The PDK used here is IHP SG13G2 with a modified .lib file: the timing, capacitance and power values were changed, while the .lef, .gds and wire RC files are unchanged. All results below are for the modified .lib, and differ from what the original PDK gives.

## src/rtl/risci_pkg.sv

```systemverilog
// Shared register-file writeback types: size encodings and the writeback payload.
package risci_pkg;

  localparam int unsigned RISCI_XLEN = 64;
  localparam int unsigned RISCI_XWDT = 6;
  localparam int unsigned RISCI_XN   = 64;
  localparam int unsigned RISCI_PA   = 3;
  localparam int unsigned RISCI_NREQ = 4;

  localparam logic [1:0] SZ_B = 2'b00;
  localparam logic [1:0] SZ_H = 2'b01;
  localparam logic [1:0] SZ_W = 2'b10;
  localparam logic [1:0] SZ_D = 2'b11;

  typedef struct packed {
    logic [RISCI_XWDT-1:0] idx;
    logic [RISCI_XLEN-1:0] data;
    logic [1:0]            size;
    logic [2:0]            pos;
  } wb_req_t;

endpackage

```

## src/rtl/rr_multigrant.sv

```systemverilog
// Combinational round-robin scan granting up to PA requesters per cycle,
// skipping any requester whose index collides with an earlier grant.
module rr_multigrant #(
  parameter  int unsigned NREQ = 4,
  parameter  int unsigned PA   = 3,
  parameter  int unsigned XWDT = 6,
  localparam int unsigned SELW = (NREQ > 1) ? $clog2(NREQ) : 1,
  localparam int unsigned CNTW = $clog2(PA + 1)
) (
  input  logic [NREQ-1:0]           valid,
  input  logic [NREQ-1:0][XWDT-1:0] idx,
  input  logic [SELW-1:0]           ptr,
  output logic [NREQ-1:0]           grant_c,
  output logic [PA-1:0][SELW-1:0]   sel_c,
  output logic [CNTW-1:0]           ngrant_c,
  output logic [SELW-1:0]           next_ptr_c
);

  logic [SELW-1:0] j;
  logic            clash;

  always_comb begin
    grant_c    = '0;
    sel_c      = '0;
    ngrant_c   = '0;
    next_ptr_c = ptr;
    j          = '0;
    clash      = 1'b0;
    for (int unsigned o = 0; o < NREQ; o++) begin
      j     = SELW'((32'(ptr) + o) % NREQ);
      clash = 1'b0;
      for (int unsigned m = 0; m < NREQ; m++) begin
        if (grant_c[m] && (idx[m] == idx[j])) clash = 1'b1;
      end
      if (valid[j] && (ngrant_c < CNTW'(PA)) && !clash) begin
        grant_c[j]      = 1'b1;
        sel_c[ngrant_c] = j;
        ngrant_c        = ngrant_c + CNTW'(1);
        next_ptr_c      = SELW'((32'(j) + 32'd1) % NREQ);
      end
    end
  end

endmodule

```

## src/rtl/rf_wb_arbiter.sv

```systemverilog
// Register-file writeback arbiter: round-robin multi-grant, one registered
// output stage onto the write ports, and a per-register busy scoreboard.
module rf_wb_arbiter
  import risci_pkg::*;
#(
  parameter int unsigned XLEN           = RISCI_XLEN,
  parameter int unsigned XWDT           = RISCI_XWDT,
  parameter int unsigned XN             = RISCI_XN,
  parameter int unsigned PARALLELACCESS = RISCI_PA,
  parameter int unsigned NREQ           = RISCI_NREQ
) (
  input  logic                                 clk,
  input  logic                                 rst,
  input  logic [NREQ-1:0]                      req_valid,
  output logic [NREQ-1:0]                      req_ready,
  input  logic [NREQ-1:0][XWDT-1:0]            req_idx,
  input  logic [NREQ-1:0][XLEN-1:0]            req_data,
  input  logic [NREQ-1:0][1:0]                 req_size,
  input  logic [NREQ-1:0][2:0]                 req_pos,
  output logic [PARALLELACCESS-1:0][XWDT-1:0]  rwrites,
  output logic [PARALLELACCESS-1:0][XLEN-1:0]  rins,
  output logic [PARALLELACCESS-1:0][1:0]       rwsizes,
  output logic [PARALLELACCESS-1:0][2:0]       rwposs,
  output logic                                 we,
  input  logic                                 sb_set,
  input  logic [XWDT-1:0]                      sb_set_idx,
  input  logic [PARALLELACCESS-1:0][XWDT-1:0]  sb_chk_idx,
  output logic [PARALLELACCESS-1:0]            sb_busy
);

  localparam int unsigned PA   = PARALLELACCESS;
  localparam int unsigned SELW = (NREQ > 1) ? $clog2(NREQ) : 1;
  localparam int unsigned CNTW = $clog2(PA + 1);

  logic [SELW-1:0]         ptr;
  logic [NREQ-1:0]         grant_c;
  logic [PA-1:0][SELW-1:0] sel_c;
  logic [CNTW-1:0]         ngrant_c;
  logic [SELW-1:0]         next_ptr_c;
  wb_req_t                 req_pl [NREQ];
  wb_req_t                 port_q [PA];
  logic [XN-1:0]           board;
  logic [XN-1:0]           board_n;

  always_comb begin
    for (int unsigned r = 0; r < NREQ; r++) begin
      req_pl[r].idx  = req_idx[r];
      req_pl[r].data = req_data[r];
      req_pl[r].size = req_size[r];
      req_pl[r].pos  = req_pos[r];
    end
  end

  rr_multigrant #(
    .NREQ (NREQ),
    .PA   (PA),
    .XWDT (XWDT)
  ) u_scan (
    .valid      (req_valid),
    .idx        (req_idx),
    .ptr        (ptr),
    .grant_c    (grant_c),
    .sel_c      (sel_c),
    .ngrant_c   (ngrant_c),
    .next_ptr_c (next_ptr_c)
  );

  assign req_ready = rst ? '0 : grant_c;

  // Clears from the write currently at the register file, then the issue set (set wins).
  always_comb begin
    board_n = board;
    if (we) begin
      for (int unsigned k = 0; k < PA; k++) board_n[port_q[k].idx] = 1'b0;
    end
    if (sb_set && (sb_set_idx != '0)) board_n[sb_set_idx] = 1'b1;
  end

  always_ff @(posedge clk) begin
    if (rst) begin
      ptr   <= '0;
      we    <= 1'b0;
      board <= '0;
      for (int unsigned k = 0; k < PA; k++) port_q[k] <= '0;
    end else begin
      ptr   <= next_ptr_c;
      we    <= (ngrant_c != '0);
      board <= board_n;
      // Ungranted ports mirror port 0 so the shared enable writes duplicates only.
      if (ngrant_c != '0) begin
        for (int unsigned k = 0; k < PA; k++) begin
          port_q[k] <= req_pl[(CNTW'(k) < ngrant_c) ? sel_c[k] : sel_c[0]];
        end
      end
    end
  end

  always_comb begin
    for (int unsigned k = 0; k < PA; k++) begin
      rwrites[k] = port_q[k].idx;
      rins[k]    = port_q[k].data;
      rwsizes[k] = port_q[k].size;
      rwposs[k]  = port_q[k].pos;
      sb_busy[k] = board[sb_chk_idx[k]];
    end
  end

endmodule

```

## config.mk

```make
export PLATFORM = ihp-sg13g2
export DESIGN_NAME = rf_wb_arbiter
export DESIGN_NICKNAME = d
export VERILOG_FILES = /design/src/rtl/risci_pkg.sv /design/src/rtl/rr_multigrant.sv /design/src/rtl/rf_wb_arbiter.sv
export SDC_FILE = /design/constraint.sdc
export NUM_CORES = 1
export LEC_CHECK = 0
export ABC_AREA = 1
export BUFFER_PORTS_ARGS = -buffer_cell sg13g2_buf_2
export CORE_UTILIZATION = 52
export DETAILED_ROUTE_END_ITERATION = 16
export LIB_FILES = /design/modified/sg13g2_stdcell_typ_1p20V_25C.lib
export PLACE_DENSITY = 0.79
export SETUP_SLACK_MARGIN = 0.5
export SYNTH_ARGS = -nofsm -noshare
export SYNTH_HDL_FRONTEND = slang
export SYNTH_SLANG_ARGS = --single-unit
```

## constraint.sdc

```tcl
create_clock -name clk -period 3.1 [get_ports clk]
set_clock_uncertainty 0.2 [all_clocks]
set_input_delay 0.62 -clock clk [delete_from_list [all_inputs] [get_ports clk]]
set_output_delay 0.62 -clock clk [all_outputs]
set_load 0.02 [all_outputs]
```

## ihp-sg13g2_excerpts/config.mk

```make
# From ihp-sg13g2/config.mk (excerpt)
# A value set with ?= is a default, which the design's own settings replace.
export DONT_USE_CELLS += \
sg13g2_lgcp_1 \
sg13g2_sighold \
sg13g2_slgcp_1 \
sg13g2_dfrbp_2
export IO_PLACER_V ?= Metal2
export IO_PLACER_H ?= Metal3
export CORE_MARGIN ?= 17.5
export PLACE_DENSITY ?= 0.65
export MIN_ROUTING_LAYER    ?= Metal2
export MAX_ROUTING_LAYER    ?= Metal5
```

## ihp-sg13g2_excerpts/tech.lef

```lef
# From ihp-sg13g2/lef/sg13g2_tech.lef (excerpt)
LAYER Metal1
  TYPE ROUTING ;
  DIRECTION HORIZONTAL ;
  PITCH 0.42 ;
  WIDTH 0.16 ;
END Metal1
LAYER Metal2
  TYPE ROUTING ;
  DIRECTION VERTICAL ;
  PITCH 0.48 ;
  WIDTH 0.20 ;
END Metal2
LAYER Metal3
  TYPE ROUTING ;
  DIRECTION HORIZONTAL ;
  PITCH 0.42 ;
  WIDTH 0.20 ;
END Metal3
LAYER Metal4
  TYPE ROUTING ;
  DIRECTION VERTICAL ;
  PITCH 0.48 ;
  WIDTH 0.20 ;
END Metal4
LAYER Metal5
  TYPE ROUTING ;
  DIRECTION HORIZONTAL ;
  PITCH 0.42 ;
  WIDTH 0.20 ;
END Metal5
# From ihp-sg13g2/lef/sg13g2_stdcell.lef (excerpt)
SITE CoreSite
  CLASS CORE ;
  SIZE 0.48 BY 3.78 ;
END CoreSite
```

## ihp-sg13g2_excerpts/setRC.tcl

```tcl
# From ihp-sg13g2/setRC.tcl (excerpt)
# kohm/um and pF/um, for estimates until the routed wires are extracted.
set_layer_rc -layer Metal2 -resistance 2.53519E-03 -capacitance 1.69121E-04
set_layer_rc -layer Metal3 -resistance 1.54329E-03 -capacitance 1.82832E-04
set_layer_rc -layer Metal4 -resistance 6.31424E-04 -capacitance 1.66454E-04
set_layer_rc -layer Metal5 -resistance 6.84051E-04 -capacitance 8.57431E-05
set_wire_rc -signal -resistance 2.07259E-03 -capacitance 1.73072E-04
set_wire_rc -clock -resistance 2.48603E-03 -capacitance 1.44812E-04
```

## ihp-sg13g2_excerpts/modified/cells.lib

```liberty
/* modified .lib (not the original values) */
/* An excerpt, not the whole library; the values are the modified ones that the flow read. Cells:
   for some kinds of gate, the type with the most instances after synthesis of run 1. It also covers
   part of the worst setup path after synthesis of run 1. Some of that path's arcs have their delay
   table, with only the index points near the path's slews and loads. The other tables are samples,
   cut to their first index points. Other cells, attributes and tables are omitted. */
/* /design/modified/sg13g2_stdcell_typ_1p20V_25C.lib (modified) */
library (sg13g2_stdcell_typ_1p20V_25C) {
  delay_model : table_lookup;
  capacitive_load_unit (1,pf);
  leakage_power_unit : "1pW";
  time_unit : "1ns";
  voltage_unit : "1V";
  input_threshold_pct_fall : 50;
  input_threshold_pct_rise : 50;
  nom_voltage : 1.2;
  output_threshold_pct_fall : 50;
  output_threshold_pct_rise : 50;
  slew_lower_threshold_pct_fall : 20;
  slew_lower_threshold_pct_rise : 20;
  slew_upper_threshold_pct_fall : 80;
  slew_upper_threshold_pct_rise : 80;
  power_lut_template (POWER_7x7ds1) {
    variable_1 : input_transition_time;
    variable_2 : total_output_net_capacitance;
  }
  lu_table_template (TIMING_DELAY_7x7ds1) {
    variable_1 : input_net_transition;
    variable_2 : total_output_net_capacitance;
  }
  power_lut_template (passive_POWER_7x1ds1) {
    variable_1 : input_transition_time;
  }
  cell (sg13g2_a21oi_1) {
    area : 9.072;
    cell_leakage_power : 199.19;
    pin (Y) {
      direction : "output";
      function : "!((A1*A2)+B1)";
    }
    pin (A1) {
      direction : "input";
      capacitance : 0.00235086;
      rise_capacitance : 0.00232902;
      fall_capacitance : 0.0023727;
    }
    pin (A2) {
      direction : "input";
      capacitance : 0.0023786;
      rise_capacitance : 0.00241474;
      fall_capacitance : 0.00234246;
    }
    pin (B1) {
      direction : "input";
      capacitance : 0.00224507;
      rise_capacitance : 0.00230006;
      fall_capacitance : 0.00219008;
    }
  }
  cell (sg13g2_a21oi_2) {
    area : 14.5152;
    pin (Y) {
      direction : "output";
      function : "!((A1*A2)+B1)";
      timing () {
        related_pin : "A1";
        timing_sense : negative_unate;
        timing_type : combinational;
        cell_fall (TIMING_DELAY_7x7ds1) {
          index_1 ("0.0186, 0.0966, 0.174, 0.3294");
          index_2 ("0.001, 0.0468");
          values ( \
            "0.0378992, 0.14031", \
            "0.0669101, 0.184443", \
            "0.0846986, 0.223113", \
            "0.109145, 0.28441" \
          );
        }
      }
    }
    pin (A1) {
      direction : "input";
      capacitance : 0.00453417;
      rise_capacitance : 0.00449133;
      fall_capacitance : 0.00457701;
    }
    pin (A2) {
      direction : "input";
      capacitance : 0.00474262;
      rise_capacitance : 0.00481366;
      fall_capacitance : 0.00467158;
    }
    pin (B1) {
      direction : "input";
      capacitance : 0.00439929;
      rise_capacitance : 0.00450969;
      fall_capacitance : 0.00428888;
    }
  }
  cell (sg13g2_and2_1) {
    area : 9.072;
    pin (X) {
      direction : "output";
      function : "(A*B)";
      timing () {
        related_pin : "A";
        timing_sense : positive_unate;
        timing_type : combinational;
        cell_rise (TIMING_DELAY_7x7ds1) {
          index_1 ("0.0186, 0.0966");
          index_2 ("0.001, 0.0234, 0.039");
          values ( \
            "0.0656345, 0.133731, 0.176997", \
            "0.0975023, 0.166563, 0.209753" \
          );
        }
      }
    }
    pin (A) {
      direction : "input";
      capacitance : 0.00254256;
      rise_capacitance : 0.00254437;
      fall_capacitance : 0.00254074;
    }
    pin (B) {
      direction : "input";
      capacitance : 0.00253612;
      rise_capacitance : 0.0025895;
      fall_capacitance : 0.00248274;
    }
  }
  cell (sg13g2_and3_1) {
    area : 12.7008;
    cell_leakage_power : 124.663;
    pin (X) {
      direction : "output";
      function : "(A*B*C)";
    }
    pin (A) {
      direction : "input";
      capacitance : 0.00253572;
      rise_capacitance : 0.0025286;
      fall_capacitance : 0.00254283;
    }
    pin (B) {
      direction : "input";
      capacitance : 0.00251441;
      rise_capacitance : 0.00255653;
      fall_capacitance : 0.00247229;
    }
    pin (C) {
      direction : "input";
      capacitance : 0.00252248;
      rise_capacitance : 0.00257661;
      fall_capacitance : 0.00246835;
    }
  }
  cell (sg13g2_buf_1) {
    area : 7.2576;
    cell_leakage_power : 95.9758;
    pin (X) {
      direction : "output";
      function : "A";
    }
    pin (A) {
      direction : "input";
      capacitance : 0.00217285;
      rise_capacitance : 0.00220102;
      fall_capacitance : 0.00214469;
    }
  }
  cell (sg13g2_buf_4) {
    area : 14.5152;
    pin (X) {
      direction : "output";
      function : "A";
      timing () {
        related_pin : "A";
        timing_sense : positive_unate;
        timing_type : combinational;
        cell_fall (TIMING_DELAY_7x7ds1) {
          index_1 ("0.0186, 0.0966, 0.174");
          index_2 ("0.001, 0.0936, 0.156");
          values ( \
            "0.0599468, 0.12158, 0.155577", \
            "0.0958513, 0.158453, 0.1926", \
            "0.119544, 0.184148, 0.218265" \
          );
        }
      }
    }
    pin (A) {
      direction : "input";
      capacitance : 0.00355406;
      rise_capacitance : 0.00370483;
      fall_capacitance : 0.00340331;
    }
  }
  cell (sg13g2_dfrbpq_1) {
    area : 48.9888;
    cell_leakage_power : 444.149;
    pin (Q) {
      direction : "output";
      function : "IQ";
      timing () {
        related_pin : "CLK";
        timing_sense : non_unate;
        timing_type : rising_edge;
        cell_rise (TIMING_DELAY_7x7ds1) {
          index_1 ("0.0186, 0.0966");
          index_2 ("0.001, 0.0234, 0.039");
          values ( \
            "0.115671, 0.163951, 0.196005", \
            "0.143473, 0.192179, 0.224319" \
          );
        }
      }
    }
    pin (CLK) {
      direction : "input";
      capacitance : 0.00271429;
      rise_capacitance : 0.00290996;
      fall_capacitance : 0.002486;
      internal_power () {
        rise_power (passive_POWER_7x1ds1) {
          index_1 ("0.0186, 0.0966, 0.174");
          values ( \
            "0.00574434, 0.00554346, 0.00555719" \
          );
        }
      }
    }
    pin (D) {
      direction : "input";
      capacitance : 0.00139123;
      rise_capacitance : 0.00138134;
      fall_capacitance : 0.00140113;
    }
    pin (RESET_B) {
      direction : "input";
      capacitance : 0.00498493;
      rise_capacitance : 0.00499466;
      fall_capacitance : 0.00497681;
    }
    ff (IQ,IQN) {
      clear : "RESET_B'";
      clocked_on : "CLK";
      next_state : "D";
    }
  }
  cell (sg13g2_inv_1) {
    area : 5.4432;
    cell_leakage_power : 56.0728;
    pin (Y) {
      direction : "output";
      function : "!(A)";
      timing () {
        related_pin : "A";
        timing_sense : negative_unate;
        timing_type : combinational;
        cell_rise (TIMING_DELAY_7x7ds1) {
          index_1 ("0.0186, 0.0966");
          index_2 ("0.001, 0.0234, 0.039");
          values ( \
            "0.0257059, 0.106121, 0.160171", \
            "0.0497917, 0.159224, 0.215427" \
          );
        }
      }
    }
    pin (A) {
      direction : "input";
      capacitance : 0.0031542;
      rise_capacitance : 0.00321112;
      fall_capacitance : 0.00309728;
    }
  }
  cell (sg13g2_mux2_1) {
    area : 18.144;
    cell_leakage_power : 226.632;
    pin (X) {
      direction : "output";
      function : "(!S*A0)+(S*A1)";
      timing () {
        related_pin : "A0";
        timing_sense : positive_unate;
        timing_type : combinational;
        cell_rise (TIMING_DELAY_7x7ds1) {
          index_1 ("0.0186, 0.0966, 0.174");
          index_2 ("0.001, 0.0234");
          values ( \
            "0.0754296, 0.142855", \
            "0.109336, 0.177079", \
            "0.13241, 0.201005" \
          );
        }
      }
    }
    pin (A0) {
      direction : "input";
      capacitance : 0.00219663;
      rise_capacitance : 0.00223018;
      fall_capacitance : 0.00216308;
    }
    pin (A1) {
      direction : "input";
      capacitance : 0.00227884;
      rise_capacitance : 0.00231225;
      fall_capacitance : 0.00224543;
    }
    pin (S) {
      direction : "input";
      capacitance : 0.00398974;
      rise_capacitance : 0.00402631;
      fall_capacitance : 0.00395318;
    }
  }
  cell (sg13g2_nand2_1) {
    area : 7.2576;
    cell_leakage_power : 108.057;
    pin (Y) {
      direction : "output";
      function : "!(A*B)";
    }
    pin (A) {
      direction : "input";
      capacitance : 0.00227988;
      rise_capacitance : 0.00231284;
      fall_capacitance : 0.00224693;
    }
    pin (B) {
      direction : "input";
      capacitance : 0.00235271;
      rise_capacitance : 0.00244586;
      fall_capacitance : 0.00225956;
    }
  }
  cell (sg13g2_nand2_2) {
    area : 10.8864;
    pin (Y) {
      direction : "output";
      function : "!(A*B)";
      timing () {
        related_pin : "A";
        timing_sense : negative_unate;
        timing_type : combinational;
        cell_fall (TIMING_DELAY_7x7ds1) {
          index_1 ("0.0186, 0.0966");
          index_2 ("0.001, 0.0468");
          values ( \
            "0.0366419, 0.169603", \
            "0.0642367, 0.224248" \
          );
        }
      }
    }
    pin (A) {
      direction : "input";
      capacitance : 0.00441738;
      rise_capacitance : 0.00449053;
      fall_capacitance : 0.00434423;
    }
    pin (B) {
      direction : "input";
      capacitance : 0.00451337;
      rise_capacitance : 0.00470232;
      fall_capacitance : 0.00432442;
    }
  }
  cell (sg13g2_nor2_1) {
    area : 7.2576;
    cell_leakage_power : 124.385;
    pin (Y) {
      direction : "output";
      function : "!(A+B)";
      internal_power () {
        related_pin : "B";
        rise_power (POWER_7x7ds1) {
          index_1 ("0.0186, 0.0966, 0.174");
          index_2 ("0.001, 0.0234");
          values ( \
            "0.00150292, 0.00178403", \
            "0.00144679, 0.0016136", \
            "0.00155047, 0.00159872" \
          );
        }
      }
    }
    pin (A) {
      direction : "input";
      capacitance : 0.00310149;
      rise_capacitance : 0.00307242;
      fall_capacitance : 0.00313056;
    }
    pin (B) {
      direction : "input";
      capacitance : 0.00297744;
      rise_capacitance : 0.00305263;
      fall_capacitance : 0.00290225;
    }
  }
  cell (sg13g2_nor2_2) {
    area : 10.8864;
    pin (Y) {
      direction : "output";
      function : "!(A+B)";
      timing () {
        related_pin : "A";
        timing_sense : negative_unate;
        timing_type : combinational;
        cell_fall (TIMING_DELAY_7x7ds1) {
          index_1 ("0.0186, 0.0966, 0.174");
          index_2 ("0.001, 0.0234, 0.039");
          values ( \
            "0.0217532, 0.0467515, 0.0629195", \
            "0.0449787, 0.0846087, 0.104595", \
            "0.0580418, 0.110205, 0.135316" \
          );
        }
      }
    }
    pin (A) {
      direction : "input";
      capacitance : 0.00591939;
      rise_capacitance : 0.00587275;
      fall_capacitance : 0.00596602;
    }
    pin (B) {
      direction : "input";
      capacitance : 0.00571641;
      rise_capacitance : 0.00586614;
      fall_capacitance : 0.00556666;
    }
  }
  cell (sg13g2_o21ai_1) {
    area : 9.072;
    cell_leakage_power : 165.898;
    pin (Y) {
      direction : "output";
      function : "!((A1+A2)*B1)";
      timing () {
        related_pin : "A1";
        timing_sense : negative_unate;
        timing_type : combinational;
        cell_rise (TIMING_DELAY_7x7ds1) {
          index_1 ("0.0186, 0.0966");
          index_2 ("0.001, 0.0234");
          values ( \
            "0.0574837, 0.192319", \
            "0.0819995, 0.220188" \
          );
        }
      }
      internal_power () {
        related_pin : "B1";
        rise_power (POWER_7x7ds1) {
          index_1 ("0.0186, 0.0966, 0.174");
          index_2 ("0.001, 0.0234");
          values ( \
            "0.00124282, 0.0016197", \
            "0.00113027, 0.00144649", \
            "0.00123908, 0.00134034" \
          );
        }
      }
    }
    pin (A1) {
      direction : "input";
      capacitance : 0.00350641;
      rise_capacitance : 0.00360275;
      fall_capacitance : 0.00341008;
    }
    pin (A2) {
      direction : "input";
      capacitance : 0.00347422;
      rise_capacitance : 0.00366864;
      fall_capacitance : 0.00327981;
    }
    pin (B1) {
      direction : "input";
      capacitance : 0.00333802;
      rise_capacitance : 0.0034316;
      fall_capacitance : 0.00324443;
    }
  }
  cell (sg13g2_tiehi) {
    area : 7.2576;
    cell_leakage_power : 95.2284;
    pin (L_HI) {
      direction : "output";
      function : "1";
    }
  }
  cell (sg13g2_xnor2_1) {
    area : 14.5152;
    cell_leakage_power : 251.249;
    pin (Y) {
      direction : "output";
      function : "!(A^B)";
      timing () {
        related_pin : "A";
        timing_sense : non_unate;
        timing_type : combinational;
        cell_rise (TIMING_DELAY_7x7ds1) {
          index_1 ("0.0186, 0.0966");
          index_2 ("0.001, 0.0234");
          values ( \
            "0.0522203, 0.178958", \
            "0.0786603, 0.20984" \
          );
        }
      }
    }
    pin (A) {
      direction : "input";
      capacitance : 0.0047223;
      rise_capacitance : 0.00475018;
      fall_capacitance : 0.00469442;
    }
    pin (B) {
      direction : "input";
      capacitance : 0.00427418;
      rise_capacitance : 0.00429207;
      fall_capacitance : 0.00425629;
    }
  }
}
```

Results with the modified .lib:
Word-level counts from Yosys, hierarchy flattened
Memories as Yosys holds them, arrays and structs flattened.
Cells that the tools add are included.

word-level totals
  register bits after elaboration = 67
  latch bits = 0
  memory bits (writable) = 225
  ROM bits = 0
  input port bits = 331
  output and inout port bits = 233
  word-level logic and storage cells = 205
  memories kept = 1

operators by class
  add/subtract/negate cells = 9
  $mul = 0
  div/mod/pow operators = 0
  $lt $le $gt $ge = 33
  equality and inequality tests = 12
  shifts and indexed selects = 0
  multiplexer cells = 95
  bitwise logic cells = 16
  reduce and logical (&&, ||, !) cells = 36

memories
  memory  words  width  read ports  clocked after Yosys merged registers in  wr ports  RTL line             text
  port_q  3      75     3           0                                        3         rf_wb_arbiter.sv:41  wb_req_t port_q [PA];

operators with widths
  cell                                                                                 number
  75-bit two-way mux                                                                   9
  75-bit binary-select mux with 2-bit select                                           3
  64-bit bitwise AND                                                                   3
  64-bit NOT                                                                           3
  64-bit two-way mux                                                                   2
  6-bit equality test                                                                  12
  64-bit bitwise OR                                                                    1
  6-bit by 7-bit less-than comparator with 1-bit output, second input constant         7
  6-bit binary-select mux with 2-bit select                                            3
  6-bit two-way mux                                                                    6
  1-bit two-way mux                                                                    33
  1-bit logical AND                                                                    30
  2-bit two-way mux                                                                    13
  1-bit demux with 6-bit select                                                        4
  6-bit by 1-bit greater-or-equal comparator with 1-bit output, second input constant  4
  2-bit by 3-bit less-than comparator with 1-bit output, second input constant         7
  4-bit two-way mux                                                                    5
  1-bit binary-select mux with 6-bit select                                            3
  6-bit bitwise mux                                                                    3
  2-bit by 1-bit adder with 2-bit output, second input constant                        7
  2-bit by 1-bit greater-or-equal comparator with 1-bit output, second input constant  7
  2-bit demux with 2-bit select                                                        3
  4-bit bitwise OR                                                                     3
  3-bit greater-or-equal comparator, second input constant                             3
  other kinds (12)                                                                     27

Depth between registers and ports, before layout
Gate-level depths: netlist of run 1.

  depth in word-level cells = 36
  gate-level depth with buffers = 36
  depth with buffers taken out = 31

By module
From an unflattened synthesis of run 1, not the netlist that was laid out.

unflattened totals
  cells, all modules = 3814
  area total of the unflattened synthesis = 45495.8 um^2

by module, submodules not included
  module         instances  cells an instance  area an instance (um^2)  seq. area each (um^2)
  rf_wb_arbiter  1          3428               41593.2                  14304.7
  rr_multigrant  1          386                3902.5                   0.0

Least setup slack after synthesis of run 1
Ideal clock, no wire load.

  kind = input port to output port
  start point = input req_idx[16] in the netlist's numbering
  end point = output req_ready[0]
  arrival time = 2.494 ns
  required time = 2.280 ns
  slack = -0.214 ns
  cell stages on the path = 25
  buffers on the path = 5
  cells stage by stage = buf_4 > inv_1 > nor2_1 > nor2_1 > nor2_2 > nor2_2 > nand2_2 > nand2_2 > nor2_1 > a21oi_2 > nand2_2 > nor2_2 > a21oi_2 > o21ai_1 > buf_2 > nor2_2 > buf_8 > nand2_2 > and2_1 > o21ai_1 > buf_4 > nor2_2 > buf_8 > nand2_1 > a21oi_1

between the ends
  longest elaborated chain between the ends = 28
  elaborated cells on any way between the ends = 61
  those cells by class = add/sub (1); order compare (2); eq/ne (12); mux (24); bitwise (2); reduce/logical (20)

RTL lines
  item                                       RTL line             text
  start, declared                            rf_wb_arbiter.sv:16  input logic [NREQ-1:0][XWDT-1:0] req_idx,
  6-bit binary-select mux with 2-bit select  rr_multigrant.sv:33  if (grant_c[m] && (idx[m] == idx[j])) clash = 1'b1;
  6-bit two-way mux (not written as such)    rr_multigrant.sv:33
  6-bit equality test                        rr_multigrant.sv:33
  1-bit logical AND                          rr_multigrant.sv:33
  1-bit two-way mux (4 in a row)             rr_multigrant.sv:33
  1-bit logical NOT                          rr_multigrant.sv:35  if (valid[j] && (ngrant_c < CNTW'(PA)) && !clash) begin
  1-bit logical AND                          rr_multigrant.sv:35
  4-bit two-way mux                          rr_multigrant.sv:35
  [... 6 more ...]                           -
  1-bit logical AND                          rr_multigrant.sv:35
  4-bit two-way mux                          rr_multigrant.sv:35
  1-bit logical AND                          rr_multigrant.sv:33
  1-bit two-way mux (4 in a row)             rr_multigrant.sv:33
  1-bit logical NOT                          rr_multigrant.sv:35
  1-bit logical AND                          rr_multigrant.sv:35
  4-bit two-way mux (*)                      rr_multigrant.sv:35
  4-bit two-way mux (*)                      rf_wb_arbiter.sv:68  assign req_ready = rst ? '0 : grant_c;
  end, declared                              rf_wb_arbiter.sv:15  output logic [NREQ-1:0] req_ready,

Mark *: on every way between the ends. The rest lies on a longest branch, timed or not. The select of a mux whose other input is x is not followed.

Use of the excerpt's cells after synthesis of run 1
instances and area
  library cell      number  area (um^2)
  nor2_1            695     5044.0
  o21ai_1           634     5751.6
  nand2_1           491     3563.5
  a21oi_1           450     4082.4
  dfrbpq_1          292     14304.7
  inv_1             259     1409.8
  buf_1             193     1400.7
  xnor2_1           58      841.9
  buf_4             46      667.7
  nor2_2            21      228.6
  nand2_2           19      206.8
  a21oi_2           15      217.7
  mux2_1            11      199.6
  and3_1            2       25.4
  and2_1            2       18.1
  tiehi             1       7.3
  other types (19)  745     8002.3
  total             3934    45972.3

Cell delays on the worst setup path before layout of run 1
Ideal clock, no wire load.

launch
  kind = input port to output port
  input arrival = 0.6200 ns

arc by arc
  library cell  arc      transitions   input transition (ns)  load (pF)  cell delay (ns)  output arrival (ns)
  buf_4         A -> X   fall -> fall  0.0000                 0.0202     0.0641           0.6841
  inv_1         A -> Y   fall -> rise  0.0286                 0.0114     0.0679           0.7520
  nor2_1        B -> Y   rise -> fall  0.0692                 0.0062     0.0473           0.7993
  nor2_1        B -> Y   fall -> rise  0.0331                 0.0059     0.0635           0.8628
  nor2_2        B -> Y   rise -> fall  0.0634                 0.0056     0.0356           0.8984
  nor2_2        B -> Y   fall -> rise  0.0227                 0.0210     0.0863           0.9847
  nand2_2       A -> Y   rise -> fall  0.0956                 0.0043     0.0755           1.0602
  nand2_2       B -> Y   fall -> rise  0.0527                 0.0031     0.0508           1.1110
  nor2_1        A -> Y   rise -> fall  0.0349                 0.0046     0.0364           1.1474
  a21oi_2       A1 -> Y  fall -> rise  0.0259                 0.0045     0.0582           1.2056
  nand2_2       A -> Y   rise -> fall  0.0506                 0.0113     0.0804           1.2860
  nor2_2        B -> Y   fall -> rise  0.0671                 0.0410     0.1587           1.4447
  a21oi_2       A1 -> Y  rise -> fall  0.1710                 0.0061     0.0993           1.5440
  o21ai_1       A1 -> Y  fall -> rise  0.0663                 0.0026     0.0820           1.6260
  buf_2         A -> X   rise -> rise  0.0647                 0.0151     0.0960           1.7220
  nor2_2        A -> Y   rise -> fall  0.0422                 0.0081     0.0381           1.7601
  buf_8         A -> X   fall -> fall  0.0260                 0.0346     0.0753           1.8354
  nand2_2       A -> Y   fall -> rise  0.0275                 0.0053     0.0384           1.8737
  and2_1        A -> X   rise -> rise  0.0450                 0.0034     0.0838           1.9576
  o21ai_1       B1 -> Y  rise -> fall  0.0287                 0.0034     0.0375           1.9951
  buf_4         A -> X   fall -> fall  0.0378                 0.0187     0.0806           2.0758
  nor2_2        A -> Y   fall -> rise  0.0287                 0.0184     0.0874           2.1632
  buf_8         A -> X   rise -> rise  0.0930                 0.0297     0.0992           2.2624
  nand2_1       A -> Y   rise -> fall  0.0302                 0.0024     0.0521           2.3144
  a21oi_1       A1 -> Y  fall -> rise  0.0484                 0.0200     0.1793           2.4937

end of the path
  arrival time = 2.4937 ns
  required time = 2.2800 ns
  slack = -0.2137 ns

Results with the modified .lib:
==> results.sh, run 1 <==
export IMPL_status="complete, but fails checks"
export IMPL_violations="negative setup slack"
export IMPL_max_slew_margin_pct=68.9
export IMPL_num_antenna_cells=0
export IMPL_num_rows=78
export IMPL_yosysSeqAreaShare_pct=31.1
export IMPL_cap_violations=0
export IMPL_report_final_hold_viol_count=0
export IMPL_route_detailed_vias_per_inst=7.28
export IMPL_ctsHtreeMaxLevel=3
export IMPL_synth_area_mux_share_pct=0.434
export IMPL_final_antenna_net_count=0
export IMPL_ctsLongestPathBuffers=3
export IMPL_timing_worst_slew_pin_value_ns=0.780
export IMPL_insertion_delay_of_the_later_clocked_pin_in_the_worst_skew_pair_ns=0.27
export IMPL_fin_crit_ns=4.11
export IMPL_drt_first_iter_violations=5789
export IMPL_netlist_instances=3934
export IMPL_synth_comb_area_leader="simple AND/OR/NAND/NOR gates"
export IMPL_detail_route_wl_per_cell_um=39.7
export IMPL_detailroute_wirelength_metal3_mm=79.5
export IMPL_yosys_register_bits=292
export IMPL_final_net_count=5697
export IMPL_worst_path_max_fanout=5
export IMPL_finalCritPeriodShare_pct=133
export IMPL_tap_cells=0
export IMPL_first_global_vias=33300
export IMPL_report_final_slew_viol_count=0
export IMPL_worstHoldPathType="flip-flop to flip-flop"
export IMPL_synth_area_per_cell_um2=11.7
export IMPL_critical_path_class="input pin to flip-flop"
export IMPL_multiInputGateArea_um2=29800
export IMPL_tritoncts="built"
export IMPL_wl_metal4_mm=45.6
export IMPL_postLayoutCoreUtil_pct=83.1
export IMPL_drt_metal2_wl_mm=85.8
export IMPL_design_core_area_um2=87500
export IMPL_grt_pass1_wl_mm=255
export IMPL_slowest_delay_ns=0.18
export IMPL_worstPathRequired_ns=3.06
export IMPL_final_layout_size_suffix_gt1_share_pct=38.8
export IMPL_finalWirelength_mm=213
export IMPL_synthFlopType="dfrbpq_1"
export IMPL_grt_start_max_net_pins=9
export IMPL_antenna_found_initial=0
export IMPL_post_synth_and_or_nand_nor_area_fraction_pct=30.2
export IMPL_crit_arrival_ns=4.07
export IMPL_n_fill_cell=2586
export IMPL_sink_count_of_the_clock_tree=292
export IMPL_die_area_um2=110000
export IMPL_yosys_cell_types_count=35
export IMPL_first_pass_iters=6
export IMPL_cts_root_buffer="buf_16"
export IMPL_crit_path_top_delay_cell="nor3_1"
export IMPL_initial_core_utilization_pct=52.6
export IMPL_worst_path_most_repeated_cell="nor2_2"
export IMPL_number_of_vias_after_detailed_routing=39100
export IMPL_worstSetupStartpointType="input pin"
export IMPL_grt_setup_unrepaired="yes"
export IMPL_critical_path_buf_inv_count=15
export IMPL_max_fanout_violation_count=0
export IMPL_area_delta_synth_final_pct=58.0
export IMPL_synth_compound_gate_area_share_pct=22.7
export IMPL_global_route_overflow_total=0
export IMPL_ctsHoldBuffers=0
export IMPL_mostFrequentLayoutCell="buf_2"
export IMPL_critical_path_endpoint_type="flip-flop"
export IMPL_max_freq_ghz=0.243
export IMPL_port_buffers=563
export IMPL_cts_inserted_buffers=46
export IMPL_total_negative_setup_slacks_ns=-191.87
export IMPL_yosysWarningCount=1
export IMPL_hpwlAfterDp_mm=120
export IMPL_worst_setup_hold_path_clk_slew_ns=0.03
export IMPL_die_width_um=332
export IMPL_register_area_um2=14300
export IMPL_worst_slack_ns=-1.01
export IMPL_route_detailed_drc=0
export IMPL_most_used_cells_in_the_layout_excluding_fill_and_tap_cells="buf_2, o21ai_1, nor2_1"
export IMPL_place_gp_congestion=0.648
export IMPL_top_ports=564
export IMPL_grt_usage_pct=19.7
export IMPL_finalSetupViolCount=232
export IMPL_die_height_um=332
export IMPL_yosys_area_share_xor_xnor_pct=1.93
export IMPL_timing_critical_path_max_delay_family="buffers and inverters"
export IMPL_post_synth_instance_area_um2=46000
==> cell families (layout without fill, tap and decap cells) <==
family	count (synthesis)	count (layout)
buf+inv	683	1826
compound gates	1132	1132
mux	11	11
other cells	1	292
simple gates	1754	1754
xor+xnor	61	61
flops	292	292
==> layout make-up <==
cell class	instances	area share, %
repair buffers	1500	31.0
multi-input cells	2958	41.0
clock buffers	49	3.06
clock inverters	1	0.0150
inverters	276	2.31
tie cells	292	2.92
flip-flops and latches	292	19.7
==> sequential cells by signal, indices dropped and copies added, names as in the netlist <==
name / cells
board: 64
ptr: 2
port_q: 225
we: 1
==> per-layer routing <==
metal / GRT usage [%] / share of wire [%] / vias to the layer above
Metal1: - / - / 15800
Metal2: 48.1 / 40 / 18000
Metal3: 28.1 / 37 / 4970
Metal4: 4.79 / 21 / 285
Metal5: 0.252 / 0.97 / -
==> worst paths after layout <==
path | startpoint | end | slack [ns] | cells after the start
worst min-delay path | port_q[0][202] | port_q[0][202] | 0.04 | 2
worst max register to register | ptr[0] | port_q[0][95] | -1.00 | 37
worst min register to register | port_q[0][202] | port_q[0][202] | 0.04 | 2
worst max-delay path | req_idx[4] | port_q[0][95] | -1.01 | 38
==> worst register-to-register path, delay by kind of cell, from the launching register on <==
family          cells  stage delay [ns]
xor+xnor            2             0.30
simple gates       13             1.17
flops               1             0.19
buf+inv            15             1.42
compound gates      7             0.74
==> stage by stage <==
| step | instance area, um2 | worst slack [ns] | instances | hold slack (ns) |
|---|---|---|---|---|
| floorplan | 49400 | -0.138 | 4225 | 0.0193 |
| global placement | 57100 | -0.450 | 5071 | 0.0271 |
| detailed placement | 57100 | -0.704 | 5083 | 0.0302 |
| CTS | 66500 | -0.251 | 5286 | 0.0358 |
| global route | 72600 | -1.08 | 5368 | 0.0509 |
| finish | 72600 | -1.01 | 5368 | 0.0351 |
==> synthesized netlist by cell type, types with 3 or more instances <==
cell type  number  area [um2]
buf_8          67        1580
nor3_1        422        3830
nand4_1         6        65.3
a21o_1          3        38.1
buf_16          3         136
xnor2_1        58         842
inv_2          11        79.8
a22oi_1        26         282
inv_1         259        1410
nor4_1          5        54.4
nand2b_1        3        27.2
o21ai_1       634        5750
a21oi_1       450        4080
nor2_2         21         229
buf_4          46         668
a221oi_1        4        58.1
nand3_1        60         544
mux2_1         11         200
buf_2          98         889
dfrbpq_1      292       14300
nor2_1        695        5040
nand2_1       491        3560
a21oi_2        15         218
nand2_2        19         207
inv_4           4        43.5
nor2b_1        19         172
nor2b_2         5        63.5
buf_1         193        1400
nand3b_1        3        38.1
xor2_1          3        43.5
==> what timing repair did <==
item | in CTS | in global routing
setup endpoints to repair | 234 | 235
setup buffers | 153 | 82
pin swaps | 221 | 359
hold endpoints to repair | 0 | 0
gates resized for setup | 678 | 720
Power of run 1 is not shown: default switching activity piles up to over one toggle a cycle in this logic, so the estimate is an artifact.
==> inputs of run 2 (changes only) <==
--- a/config.mk
+++ b/config.mk
@@ -11,6 +11,7 @@
 export DETAILED_ROUTE_END_ITERATION = 16
 export LIB_FILES = /design/modified/sg13g2_stdcell_typ_1p20V_25C.lib
 export PLACE_DENSITY = 0.79
+export REMOVE_ABC_BUFFERS = 1
 export SETUP_SLACK_MARGIN = 0.5
 export SYNTH_ARGS = -nofsm -noshare
 export SYNTH_HDL_FRONTEND = slang
Results with the modified .lib:
==> run 2 against run 1 <==
The run still ends with negative setup slack unresolved. Die area unchanged. Final cell count down 0.26%. Global-route usage down 0.68 points. Final area down 1.2%.
==> results.sh, run 2 (synthesis results as in run 1) <==
export IMPL_fin_crit_ns=4.08
export IMPL_initial_core_utilization_pct=52.6
export IMPL_slowest_delay_ns=0.14
export IMPL_worst_r2r_endpoint="port_q[0][141]"
export IMPL_max_fanout_violation_count=0
export IMPL_place_detailed_instances=5049
export IMPL_largest_reg_flops=225
export IMPL_cts_inserted_buffers=46
export IMPL_n_fill_cell=2511
export IMPL_place_gp_congestion=0.693
export IMPL_sink_count_of_the_clock_tree=292
export IMPL_critical_path_endpoint_type="flip-flop"
export IMPL_die_area_um2=110000
export IMPL_startpoint="req_idx[7]"
export IMPL_r2r_slack_ns=-0.97
export IMPL_hpwlAfterDp_mm=121
export IMPL_finalCritPeriodShare_pct=132
export IMPL_area_delta_synth_final_pct=56.2
export IMPL_tap_cells=0
export IMPL_port_buffers=563
export IMPL_mostFrequentLayoutCell="buf_2"
export IMPL_drt_first_iter_violations=5974
export IMPL_violations="negative setup slack"
export IMPL_instances_no_fill=5354
export IMPL_critical_path_buf_inv_count=12
export IMPL_num_rows=78
export IMPL_tritoncts="built"
export IMPL_cts_root_buffer="buf_16"
export IMPL_timing_worst_slew_pin_value_ns=0.751
export IMPL_worst_r2r_startpoint="ptr[0]"
export IMPL_grt_usage_pct=19.0
export IMPL_first_pass_iters=6
export IMPL_global_route_overflow_total=0
export IMPL_critical_path_class="input pin to flip-flop"
export IMPL_die_height_um=332
export IMPL_timing_critical_path_max_delay_family="simple AND/OR/NAND/NOR gates"
export IMPL_worst_slack_ns=-0.979
export IMPL_worstSetupStartpointType="input pin"
export IMPL_die_width_um=332
export IMPL_timing_hold_worst_path_depth=2
export IMPL_most_used_cells_in_the_layout_excluding_fill_and_tap_cells="buf_2, o21ai_1, nor2_1"
export IMPL_worstPathRequired_ns=3.06
export IMPL_max_slew_margin_pct=70.0
export IMPL_cap_violations=0
export IMPL_number_of_vias_after_detailed_routing=39400
export IMPL_ff2ff_path_depth=39
export IMPL_report_final_hold_viol_count=0
export IMPL_ctsHoldBuffers=0
export IMPL_finalSetupViolCount=232
export IMPL_max_freq_ghz=0.245
export IMPL_status="complete, but fails checks"
export IMPL_min_to="port_q[0][158]"
export IMPL_worst_path_max_fanout=8
export IMPL_worst_setup_hold_path_clk_slew_ns=0.03
export IMPL_drt_metal2_wl_mm=83.7
export IMPL_detailroute_wirelength_metal3_mm=76.5
export IMPL_worst_path_most_repeated_cell="nor2_2"
export IMPL_final_net_count=5683
export IMPL_regMostFlops="port_q"
export IMPL_top_ports=564
export IMPL_design_core_area_um2=87500
export IMPL_largestRegisters="port_q x225, board x64, ptr x2"
export IMPL_first_global_vias=31900
export IMPL_ctsLongestPathBuffers=3
export IMPL_wl_metal4_mm=48.8
export IMPL_grt_pass1_wl_mm=245
export IMPL_final_antenna_net_count=0
export IMPL_hp_start="port_q[0][158]"
export IMPL_report_final_slew_viol_count=0
export IMPL_antenna_found_initial=0
export IMPL_grt_setup_unrepaired="yes"
export IMPL_final_layout_size_suffix_gt1_share_pct=36.8
export IMPL_num_antenna_cells=0
export IMPL_crit_path_top_delay_cell="nor2_2"
export IMPL_ctsHtreeMaxLevel=3
export IMPL_route_detailed_drc=0
export IMPL_worstHoldPathType="flip-flop to flip-flop"
export IMPL_insertion_delay_of_the_later_clocked_pin_in_the_worst_skew_pair_ns=0.27
export IMPL_route_detailed_vias_per_inst=7.36
export IMPL_grt_start_max_net_pins=9
export IMPL_crit_arrival_ns=4.04
export IMPL_finalWirelength_mm=212
export IMPL_detail_route_wl_per_cell_um=39.6
## run 2: cell count changes in the layout (fill, tap and decap cells not counted), sizes merged
cell and change:
buf -14
## run 2: metrics by stage
stage	setup WS (ns)	instance area, um2	hold slack [ns]	utilization [%]	TNS [ns]
floorplan	-11.04	43400	0.0147	-	-1925.30
global placement	-0.390	56200	0.0272	64.2	-71.21
detailed placement	-0.717	56200	0.0313	64.3	-102.83
CTS	-0.198	65200	0.0360	74.6	-17.52
global route	-1.03	71800	0.0479	82.1	-201.76
finish	-0.979	71800	0.0353	82.1	-189.83
## run 2: cell type report
class	count	area [um2]	area share, %
Clock buffer	49	2220	3.10
Multi-Input combinational cell	2958	29200	40.7
Clock inverter	1	10.9	0.0152
Inverter	276	1600	2.23
Tie cell	292	2120	2.95
Sequential cell	292	14300	19.9
Timing Repair Buffer	1486	22300	31.1
## run 2: what timing repair did
item,4_1_cts,5_1_grt
gates resized for setup,688,726
setup buffers,143,112
pin swaps,288,360
cloned,0,0
endpoints found under the setup margin,235,235
## run 2: worst max-delay path by stage
stage                     endpoint  slack (ns)  cells after the start
floorplan           port_q[0][150]      -11.04                     24
global placement    port_q[0][158]       -0.39                     28
detailed placement  port_q[0][152]       -0.72                     30
CTS                   req_ready[3]       -0.20                     23
global route        port_q[0][138]       -1.03                     36
finish              port_q[0][141]       -0.98                     38
## run 2: layer usage
layer   part of all wire [%]  track usage, %  vias up
Metal5                   1.4           0.336        -
Metal4                    23            5.34      387
Metal1                     -               -    15800
Metal3                    36            26.6     5252
Metal2                    40            46.3    18000
## run 2: tightest hold or removal path: cells and delay by family, from the launching register on
family	cells	cell delay, ns
flops	1	0.13
simple gates	1	0.05
compound gates	1	0.03
Power of run 2 is left out for the same reason.
